**config.mk**
```make
export PLATFORM = ihp-sg13g2
export DESIGN_NAME = sram1rw_req_ctrl
export DESIGN_NICKNAME = d
export VERILOG_FILES = /design/src/rtl/sram1rw_ctrl_pkg.sv /design/src/rtl/sram_rsp_fifo.sv /design/src/rtl/sram1rw_req_ctrl.sv
export SDC_FILE = /design/constraint.sdc
export NUM_CORES = 1
export LEC_CHECK = 0
export ABC_AREA = 1
export BUFFER_PORTS_ARGS = -buffer_cell sg13g2_buf_4
export CAP_MARGIN = 5
export CORE_UTILIZATION = 52
export DETAILED_ROUTE_END_ITERATION = 8
export PLACE_DENSITY = 0.79
export REMOVE_ABC_BUFFERS = 1
export SYNTH_ARGS = -nofsm -noshare
export SYNTH_HDL_FRONTEND = slang
export SYNTH_SLANG_ARGS = --single-unit
export TNS_END_PERCENT = 30
```
**constraint.sdc**
```tcl
create_clock -name clock -period 2.5 [get_ports clock]
set_clock_uncertainty 0.15 [all_clocks]
set_input_delay 0.5 -clock clock [delete_from_list [all_inputs] [get_ports clock]]
set_output_delay 0.5 -clock clock [all_outputs]
set_load 0.03 [all_outputs]
```
**src/rtl/sram1rw_ctrl_pkg.sv**
```systemverilog
// rtl/sram1rw_ctrl_pkg.sv - shared types and macro geometry for the SRAM1RW request controller
package sram1rw_ctrl_pkg;

  localparam int SRAM_ADDR_W = 8;
  localparam int SRAM_DATA_W = 64;

  typedef enum logic {
    ST_INIT,
    ST_RUN
  } state_e;

endpackage

```
**src/rtl/sram_rsp_fifo.sv**
```systemverilog
// rtl/sram_rsp_fifo.sv - flop-based ring buffer with valid/ready on both sides and occupancy count
module sram_rsp_fifo #(
  parameter int DEPTH = 3,
  parameter int WIDTH = 64,
  localparam int PTR_W = $clog2(DEPTH),
  localparam int CNT_W = $clog2(DEPTH + 1)
) (
  input  logic             clock,
  input  logic             reset_n,
  input  logic             in_valid,
  output logic             in_ready,
  input  logic [WIDTH-1:0] in_data,
  output logic             out_valid,
  input  logic             out_ready,
  output logic [WIDTH-1:0] out_data,
  output logic [CNT_W-1:0] count
);

  logic [WIDTH-1:0] r_mem [DEPTH];
  logic [PTR_W-1:0] r_wr_ptr;
  logic [PTR_W-1:0] r_rd_ptr;
  logic [CNT_W-1:0] r_count;
  logic             w_push;
  logic             w_pop;

  function automatic logic [PTR_W-1:0] f_next_ptr(input logic [PTR_W-1:0] ptr);
    return (ptr == PTR_W'(DEPTH - 1)) ? '0 : ptr + 1'b1;
  endfunction

  // A full FIFO still accepts a push when the head leaves in the same cycle.
  assign in_ready  = (r_count != CNT_W'(DEPTH)) | out_ready;
  assign out_valid = (r_count != '0);
  assign out_data  = r_mem[r_rd_ptr];
  assign count     = r_count;
  assign w_push    = in_valid & in_ready;
  assign w_pop     = out_valid & out_ready;

  always_ff @(posedge clock) begin
    if (w_push) begin
      r_mem[r_wr_ptr] <= in_data;
    end
  end

  always_ff @(posedge clock or negedge reset_n) begin
    if (!reset_n) begin
      r_wr_ptr <= '0;
      r_rd_ptr <= '0;
      r_count  <= '0;
    end else begin
      if (w_push) begin
        r_wr_ptr <= f_next_ptr(r_wr_ptr);
      end
      if (w_pop) begin
        r_rd_ptr <= f_next_ptr(r_rd_ptr);
      end
      case ({w_push, w_pop})
        2'b10:   r_count <= r_count + 1'b1;
        2'b01:   r_count <= r_count - 1'b1;
        default: r_count <= r_count;
      endcase
    end
  end

endmodule

```
**src/rtl/sram1rw_req_ctrl.sv**
```systemverilog
// rtl/sram1rw_req_ctrl.sv - request/response controller for the SRAM1RW256x64 single-port macro
module sram1rw_req_ctrl
  import sram1rw_ctrl_pkg::*;
#(
  parameter int ADDR_W        = SRAM_ADDR_W,
  parameter int DATA_W        = SRAM_DATA_W,
  parameter int RSP_DEPTH     = 3,
  parameter int INIT_ON_RESET = 1
) (
  input  logic              clock,
  input  logic              reset_n,
  input  logic              req_valid,
  output logic              req_ready,
  input  logic              req_write,
  input  logic [ADDR_W-1:0] req_addr,
  input  logic [DATA_W-1:0] req_wdata,
  output logic              rsp_valid,
  input  logic              rsp_ready,
  output logic [DATA_W-1:0] rsp_rdata,
  output logic              sram_csb,
  output logic              sram_web,
  output logic              sram_oeb,
  output logic [ADDR_W-1:0] sram_a,
  output logic [DATA_W-1:0] sram_i,
  input  logic [DATA_W-1:0] sram_o
);

  localparam int CNT_W = $clog2(RSP_DEPTH + 1);
  localparam int CRD_W = CNT_W + 1;

  state_e            r_state;
  state_e            w_state_nxt;
  logic [ADDR_W-1:0] r_init_addr;
  logic              r_inflight;
  logic [CNT_W-1:0]  w_fifo_count;
  logic              w_fifo_in_ready;
  logic [CRD_W-1:0]  w_credit;
  logic              w_fire;

  // Reserve a FIFO slot for every read still in the macro so a push never meets a full FIFO.
  assign w_credit  = CRD_W'(w_fifo_count) + CRD_W'(r_inflight);
  assign req_ready = (r_state == ST_RUN) && (w_credit < CRD_W'(RSP_DEPTH));
  assign w_fire    = req_valid & req_ready;

  always_ff @(posedge clock or negedge reset_n) begin
    if (!reset_n) begin
      r_state <= ST_INIT;
    end else begin
      r_state <= w_state_nxt;
    end
  end

  always_ff @(posedge clock or negedge reset_n) begin
    if (!reset_n) begin
      r_init_addr <= '0;
      r_inflight  <= 1'b0;
    end else begin
      if (r_state == ST_INIT) begin
        r_init_addr <= r_init_addr + 1'b1;
      end
      r_inflight <= w_fire & ~req_write;
    end
  end

  // Strobes are gated by reset_n so the macro is released the instant reset asserts.
  always_comb begin
    w_state_nxt = r_state;
    sram_csb    = 1'b1;
    sram_web    = 1'b1;
    sram_oeb    = 1'b1;
    sram_a      = req_addr;
    sram_i      = req_wdata;
    if (reset_n) begin
      case (r_state)
        ST_INIT: begin
          if (INIT_ON_RESET != 0) begin
            sram_csb = 1'b0;
            sram_web = 1'b0;
            sram_a   = r_init_addr;
            sram_i   = '0;
            if (r_init_addr == '1) begin
              w_state_nxt = ST_RUN;
            end
          end else begin
            w_state_nxt = ST_RUN;
          end
        end
        ST_RUN: begin
          sram_csb = ~w_fire;
          sram_web = ~(w_fire & req_write);
          sram_oeb = ~(w_fire & ~req_write);
        end
      endcase
    end
  end

  sram_rsp_fifo #(
    .DEPTH (RSP_DEPTH),
    .WIDTH (DATA_W)
  ) u_rsp_fifo (
    .clock     (clock),
    .reset_n   (reset_n),
    .in_valid  (r_inflight & w_fifo_in_ready),
    .in_ready  (w_fifo_in_ready),
    .in_data   (sram_o),
    .out_valid (rsp_valid),
    .out_ready (rsp_ready),
    .out_data  (rsp_rdata),
    .count     (w_fifo_count)
  );

endmodule

```
Word-level counts from Yosys, hierarchy flattened

Memories as Yosys holds them, arrays and structs flattened.
Cells that the tools add are included.

Bits in latches: 0
Bits in writable memories: 192
Logic and storage cells: 52
Output and inout bits: 141
Memory bits (read-only): 0
Memories kept: 1
Input bits: 141
Flip-flop bits (word level): 16

$mul: 0
Equality and inequality tests: 6
Divide/modulo/power cells: 0
Magnitude comparators: 1
Reduce and logical (&&, ||, !) cells: 3
Add/sub/neg operators: 6
Bitwise operators: 12
Muxes and demuxes: 17
Shift-type cells: 0

Memories:

| name             | depth | width | read ports | clocked after Yosys merged registers in | write ports | line                | source |
|---|---|---|---|---|---|---|---|
| u_rsp_fifo.r_mem | 3     | 64    | 1          | 0                                       | 1           | sram_rsp_fifo.sv:19 | `logic [WIDTH-1:0] r_mem [DEPTH];` |

Operators with widths:

| kind                                                                         | count |
|---|---|
| 64-bit 2-to-1 mux                                                            | 2 |
| 8-bit 2-to-1 mux                                                             | 2 |
| 8-bit by 1-bit adder with 8-bit output, second input constant                | 1 |
| 8-bit equality test, second input constant                                   | 1 |
| 1-bit 2-to-1 mux                                                             | 8 |
| 2-bit by 1-bit adder with 2-bit output, second input constant                | 3 |
| 1-bit bitwise AND                                                            | 6 |
| 2-bit equality test, second input constant                                   | 3 |
| 1-bit inverter                                                               | 5 |
| 2-bit 2-to-1 mux                                                             | 2 |
| 1-bit case mux with 2 select lines                                           | 2 |
| 2-bit case mux with 2 select lines                                           | 1 |
| 2-bit nonzero test                                                           | 2 |
| 2-bit by 1-bit adder with 3-bit output                                       | 1 |
| 3-bit by 2-bit less-than comparator with 1-bit output, second input constant | 1 |
| 2-bit by 1-bit equality test with 1-bit output, second input constant        | 1 |
| 2-bit inequality test, second input constant                                 | 1 |
| 2-bit by 1-bit subtractor with 2-bit output, second input constant           | 1 |
| 1-bit logical AND                                                            | 1 |
| 1-bit bitwise OR                                                             | 1 |

Longest topological paths before layout

Gate-level depths: netlist (run 1).

Word-level depth: 8
Mapped depth: 9
Depth with buffers taken out: 6

By module

Synthesis (run 1) repeated with hierarchy kept, for this count alone.

Cell total of the unflattened synthesis: 1142
Area, all modules: 18035.1 um^2

By module, submodules not included:

| module           | seq. area each (um^2) | times used | area an instance (um^2) | cells an instance |
|---|---|---|---|---|
| sram_rsp_fifo    | 9699.8                | 1          | 16280.6                 | 1005 |
| sram1rw_req_ctrl | 489.9                 | 1          | 1754.5                  | 137 |

Worst setup path after synthesis (run 1)

OpenSTA, ideal clock, no wires.

Path type: input port to output port
From: input port reset_n
To: output port sram_i[13]
Arrival time: 1.059 ns
Stages: 6
Buffers on the path: 3
Data required time: 1.850 ns
Path slack: 0.791 ns
Cell sequence: nand2_1 -> buf_4 -> inv_1 -> buf_4 -> buf_4 -> nor2b_1

Cells in the longest elaborated chain, start to end: 1

RTL lines:

| element            | line                   | source |
|---|---|---|
| start: declaration | sram1rw_req_ctrl.sv:11 | `input logic reset_n,` |
| 64-bit 2-to-1 mux  | sram1rw_req_ctrl.sv:73 | `if (reset_n) begin` |
| end: declaration   | sram1rw_req_ctrl.sv:24 | `output logic [DATA_W-1:0] sram_i,` |

No other way between the ends.

Worst setup path in the final report (run 1)

From: register u_rsp_fifo.r_rd_ptr[1]
To: output port rsp_rdata[5]

Cells in the longest elaborated chain, start to end: 1

RTL lines:

| element                  | line                   | source |
|---|---|---|
| start: declaration       | sram_rsp_fifo.sv:21    | `logic [PTR_W-1:0] r_rd_ptr;` |
| start signal: assignment | sram_rsp_fifo.sv:54    | `r_rd_ptr <= f_next_ptr(r_rd_ptr);` |
| memory read 3 x 64 bit   | -                      |  |
| end: declaration         | sram1rw_req_ctrl.sv:19 | `output logic [DATA_W-1:0] rsp_rdata,` |

No other way between the ends.

==> metrics.md, run 1 <==
| Metric | Value |
|---|---|
| Share of post-route cells with drive strength above 1 | 0.286 |
| Xor and xnor area share after synthesis | 0.00376 |
| Gr usage total | 0.0992 |
| Initial antenna violation count | 0 |
| Row cnt | 50 |
| Worst slew pin tran | 0.379 ns |
| WP data required | 1.85 ns |
| CP endpoint kind | primary output |
| I/O pin total | 282 |
| Synthesized cell area | 0.0193 mm2 |
| Multiplexer share of the synthesized area | 0.00376 |
| N_diodes | 0 |
| Detailed-route DRC error count | 0 |
| Status | finished clean |
| Ys Warns | 1 |
| Relative slew slack | 0.849 |
| # H-tree levels | 2 |
| Total Wirelength | 39700 um |
| Drt first pass iters | 5 |
| Clk buf depth | 3 |
| Max-fanout violation count | 0 |
| Clock slew at reported path FFs | 0.03 ns |
| Post-DP HPWL | 32400 um |
| Wire per inst | 23.5 um |
| Post-CTS resize count | 0 |
| Seq/Total Area, Yosys | 0.527 |
| Post-synth top area share | 0.527 |
| Clk Latency, worst-skew pair | 0.29 ns |
| Tmin final | 2.14 ns |
| Critical Setup Path Class | reg -> out |
| RSZ-0062 raised after global routing | false |
| Largest family of logic cells by synthesized area | simple AND/OR/NAND/NOR gates |
| Worst hold path class | reg -> reg |
| Vias in the first global route | 9085 |
| Die Wd | 228 um |
| Synth Instances | 1139 |
| Final Hold Fails | 0 |
| VDD IR max | 0.0107 V |
| MaxCap Viol Count | 0 |
| Setup bufs post-CTS | 0 |
| Power density over the cells | 571 mW/mm2 |
| Global-route wire length before repair | 61400 um |
| Largest net degree at the start of global routing | 9 |
| Type of origin of the critical path | flop |
| Top post-synthesis cells by area | dfrbpq_1, o21ai_1, nand2_1 |
| Post-synthesis simple-gate area fraction | 0.254 |
| Final worst slack | 0.360 ns |
| # Taps | 0 |
| Worst reg2reg setup slack | 0.94 ns |
| Commonest non-fill, non-tap cell in the layout | buf_4 |
| Die Span Y | 228 um |
| Clock buffer count from CTS | 31 |
| Core area | 0.0364 mm2 |
| Leading area contributor after synthesis | dfrbpq_1 |
| DR vias | 8706 |
| Layout area overhead | 31.3% |
| Layout net count | 1833 |
| CP max FO | 8 |
| Routed Antenna Nets | 0 |
| CTS Hold Buffers Added | 0 |
| # setup viols final | 0 |
| Initial Util | 0.531 |
| Placer Congestion | 0.512 |
| Syn_area_per_cell | 17.0 um2 |
| Period utilisation layout | 0.856 |
| Die footprint | 0.0519 mm2 |
| Power Total | 14.5 mW |
| Unique cell type count in the Yosys netlist | 26 |
| Place WS | 0.436 ns |
| Pleak | 885 nW |
| Flops & latches, synth | 208 |
| # port buffers | 281 |
| Vias per inst | 5.15 |
| CTS tree | built |
| Critical Path AT | 1.49 ns |
| Synth Flop Type | dfrbpq_1 |
| Fmax achieved | 467 MHz |
| Final max-slew violation count | 0 |
| Compound-cell area share of the yosys netlist | 0.0978 |
| Commonest cells after routing, fill and taps aside | buf_4, nand2_1, dfrbpq_1 |
| GRT overflow | 0 |
| Iter 0 DRT Violations | 483 |
| Clock sink total | 208 |
| Clock root cell | buf_8 |
logic make-up after synthesis:
kind of cell | count (synthesis)
compound gates | 208
xor+xnor | 5
buf+inv | 156
flops | 208
mux | 4
other cells | 1
simple gates | 557
flip-flops by register name (all words and copies together), names as in the netlist:
register / count
u_rsp_fifo.r_rd_ptr: 2
r_inflight: 1
r_init_addr: 8
r_state: 1
u_rsp_fifo.r_mem: 192
u_rsp_fifo.r_wr_ptr: 2
u_rsp_fifo.count: 2
synthesized netlist by cell type, types with 2 or more instances:
cell type  count
nand2_1      245
dfrbpq_1     208
o21ai_1      204
nand2_2      158
inv_1         78
nand3_1       69
nor2b_1       67
buf_8         21
buf_16        19
buf_2         14
buf_4         14
buf_1          8
nor2_1         8
xnor2_1        5
mux2_1         4
nand4_1        4
a21oi_1        3
and2_1         2
critical path, cell delays in order, from the launching register on:
cell and delay [ns]:
dfrbpq_1 0.23, nor2b_1 0.23, buf_1 0.23, buf_1 0.22, nand2_1 0.10, nand3_1 0.07, buf_4 0.12
power breakdown:
group	total, mW	switching (mW)	internal, mW
combinational	4.53	2.60	1.93
clock	2.69	0.924	1.76
sequential	7.27	0.642	6.63
total	14.5	4.17	10.3
path summary, 6_finish.rpt:
kind,from,cells after the start,to
max in group asynchronous,reset_n,3,u_rsp_fifo.r_rd_ptr[0]
min in group asynchronous,reset_n,1,r_init_addr[2]
hold reg to reg,u_rsp_fifo.r_mem[1][22],2,u_rsp_fifo.r_mem[1][22]
hold / removal,u_rsp_fifo.r_mem[1][22],2,u_rsp_fifo.r_mem[1][22]
setup / recovery,u_rsp_fifo.r_rd_ptr[1],6,rsp_rdata[5]
setup reg to reg,u_rsp_fifo.count[1],7,u_rsp_fifo.r_mem[1][12]
through the flow:
step,cells,area [um2],hold WS (ns),utilization,TNS [ns]
floorplan,1254,19000,0.111,-,-443.34
global placement,1659,24000,0.127,0.659,0
detailed placement,1659,24000,0.126,0.659,0
CTS,1692,25400,0.136,0.697,0
global route,1692,25400,0.145,0.697,0
finish,1692,25400,0.136,0.697,0
per-layer routing:
metal	part of all wire	wire length (um)	vias to the layer above	track usage
Metal2	0.59	23300	3872	0.260
Metal4	0.022	882	2	0.00261
Metal5	0.000050	2	-	0
Metal3	0.39	15600	127	0.146
Metal1	-	-	4705	-
layout make-up:
class	instances	area (um2)
clock buffer	33	1390
fill	1746	11000
inverter	80	443
multi-input combinational	774	6930
sequential	208	10200
tie	192	1390
timing repair buffer	405	5020
Power figures use the tool's default switching activity.
==> run 2: changes to the inputs <==
CORE_UTILIZATION = 42   (was 52)
PLACE_DENSITY = 0.66   (was 0.79)
REMOVE_ABC_BUFFERS = default   (was 1)
==> metrics.md, run 2 (synthesis gave the netlist of run 1 again) <==
| Metric | Value |
|---|---|
| Status | finished clean |
| # Taps | 0 (unchanged) |
| Clock slew at reported path FFs | 0.03 ns (about the same) |
| Layout net count | 1835 (+0.11%) |
| Pleak | 1420 nW (+61%) |
| # port buffers | 281 (unchanged) |
| Max-fanout violation count | 0 (unchanged) |
| Share of post-route cells with drive strength above 1 | 0.293 (+0.00675) |
| Clock buffer count from CTS | 31 (unchanged) |
| FF-to-FF path depth | 7 (unchanged) |
| Largest net degree at the start of global routing | 9 (unchanged) |
| Initial antenna violation count | 0 (unchanged) |
| Tmin final | 2.22 ns (+0.0776 ns) |
| Worst hold path class | reg -> reg |
| Drt first pass iters | 7 (+2) |
| Type of origin of the critical path | flop |
| Layout area overhead | 31.7% |
| Vias per inst | 5.07 (-1.5%) |
| Largest regs | u_rsp_fifo.r_mem x192, r_init_addr x8 |
| Iter 0 DRT Violations | 328 (-32%) |
| CTS tree | built |
| GRT overflow | 0 (unchanged) |
| WP data required | 1.85 ns (about the same) |
| Hold depth | 1 (-1) |
| RSZ-0062 raised after global routing | false |
| CP endpoint kind | primary output |
| CTS Hold Buffers Added | 0 (unchanged) |
| DR vias | 8589 (-1.3%) |
| Initial Util | 0.426 (-0.105) |
| Clock root cell | buf_8 |
| Share of total power in sequential cells | 0.501 (about the same) |
| Worst reg2reg setup slack | 0.90 ns (-0.04 ns) |
| Routed Metal4 length | 390 um (-56%) |
| Die Wd | 249 um (+9.5%) |
| Hold Slack | 0.130 ns (-0.00531 ns) |
| # setup viols final | 0 (unchanged) |
| Post-CTS resize count | 0 (unchanged) |
| Commonest non-fill, non-tap cell in the layout | buf_4 |
| Internal | 10.3 mW (+0.13%) |
| Period utilisation layout | 0.887 (+0.0310) |
| Net Sw Frac | 0.287 (-0.000340) |
| DP Area | 0.0241 mm2 (+0.33%) |
| Worst slew pin tran | 0.541 ns (+0.162 ns) |
| I/O pin total | 282 (unchanged) |
| N_diodes | 0 (unchanged) |
| CP max FO | 8 (unchanged) |
| Fmax achieved | 451 MHz (-3.5%) |
| Reg-to-reg startpoint | u_rsp_fifo.count[1] |
| Commonest cells after routing, fill and taps aside | buf_4, nand2_1, dfrbpq_1 |
| Row cnt | 56 (+12%) |
| Final Hold Fails | 0 (unchanged) |
| Post-DP HPWL | 33500 um (+3.3%) |
| Gr usage total | 0.0861 (-0.0131) |
| Setup TNS | 0 ns (unchanged) |
| Comb pwr share | 0.311 (-0.002) |
| Total Wirelength | 40700 um (+2.3%) |
| FF-to-FF End | u_rsp_fifo.r_mem[0][55] |
| Setup bufs post-CTS | 0 (unchanged) |
| Vias in the first global route | 9348 (+2.9%) |
| Detailed-route DRC error count | 0 (unchanged) |
| Clk pwr share | 0.188 (+0.002) |
| Clock sink total | 208 (unchanged) |
| MaxCap Viol Count | 0 (unchanged) |
| Largest register FFs | 192 (unchanged) |
| Die footprint | 0.0622 mm2 (+20%) |
| Power density over the cells | 570 mW/mm2 (-0.23%) |
| Largest Register | u_rsp_fifo.r_mem |
| Routed Antenna Nets | 0 (unchanged) |
| WHS Endpoint | r_init_addr[0] |
| VDD IR max | 0.00993 V (-7.1%) |
| Core area | 0.0453 mm2 (+25%) |
| Placer Congestion | 0.524 (+2.4%) |
| Metal2 WL | 22800 um (-2.2%) |
| Critical hold path startpoint | r_state |
| Die Span Y | 249 um (+9.5%) |
| Layout Utilization | 0.562 (-0.136) |
| Final max-slew violation count | 0 (unchanged) |
| Clk buf depth | 3 (unchanged) |
| Wire per inst | 24.0 um (+2.2%) |
| # H-tree levels | 2 (unchanged) |
| Critical Path AT | 1.57 ns (+0.08 ns) |
| Clk Latency, worst-skew pair | 0.29 ns (about the same) |
| Global-route wire length before repair | 63200 um (+3.0%) |
| Final instance area | 0.0255 mm2 (+0.31%) |
| Sw Pwr | 4.17 mW (about the same) |
| Relative slew slack | 0.784 (-0.0646) |
| Top Layer Used | Metal5 |
| WL Metal3 | 17500 um (+12%) |
| Critical Setup Path Class | reg -> out |
run 2: worst max path at each step:
stage | from | endpoint | slack [ns] | depth (start not counted)
floorplan | reset_n | sram_i[13] | 0.79 | 6
global placement | reset_n | sram_i[2] | 0.42 | 8
detailed placement | reset_n | sram_i[62] | 0.39 | 8
CTS | u_rsp_fifo.r_rd_ptr[1] | rsp_rdata[61] | 0.25 | 6
global route | u_rsp_fifo.r_rd_ptr[1] | rsp_rdata[54] | 0.13 | 6
finish | u_rsp_fifo.r_rd_ptr[1] | rsp_rdata[61] | 0.28 | 6
run 2: worst max-delay path, cell delays in order (launching register included):
cell      delay, ns
dfrbpq_1       0.24
nor2b_1        0.29
buf_1          0.24
buf_1          0.22
nand2_1        0.10
nand3_1        0.07
buf_4          0.12
run 2: area by class of cell:
class                           instances  area [um2]
Multi-Input combinational cell        774        6930
Fill cell                            2518       19900
Inverter                               80         443
Timing Repair Buffer                  407        5100
Tie cell                              192        1390
Clock buffer                           33        1390
Sequential cell                       208       10200
run 2: power by group through the flow:
stage	combinational, mW	sequential, mW	clock (mW)
2_1_floorplan	2.95	7.12	0
3_3_place_gp	4.50	7.26	0
3_5_place_dp	4.57	7.31	0
4_1_cts	4.59	7.28	2.77
5_1_grt	4.97	7.39	2.88
6_report	4.51	7.27	2.72
run 2: metrics by stage:
stage / power (mW) / worst slack (ns) / instances
after floorplan: 10.1 / 0.791 / 1330
after global placement: 11.8 / 0.420 / 1661
after detailed placement: 11.9 / 0.391 / 1661
after CTS: 14.6 / 0.252 / 1694
after global routing: 15.2 / 0.127 / 1694
final: 14.5 / 0.282 / 1694
run 2: metal layers:
metal | vias to the layer above | global-route usage
Metal1 | 4719 | -
Metal2 | 3800 | 0.216
Metal3 | 68 | 0.136
Metal4 | 2 | 0
Metal5 | - | 0
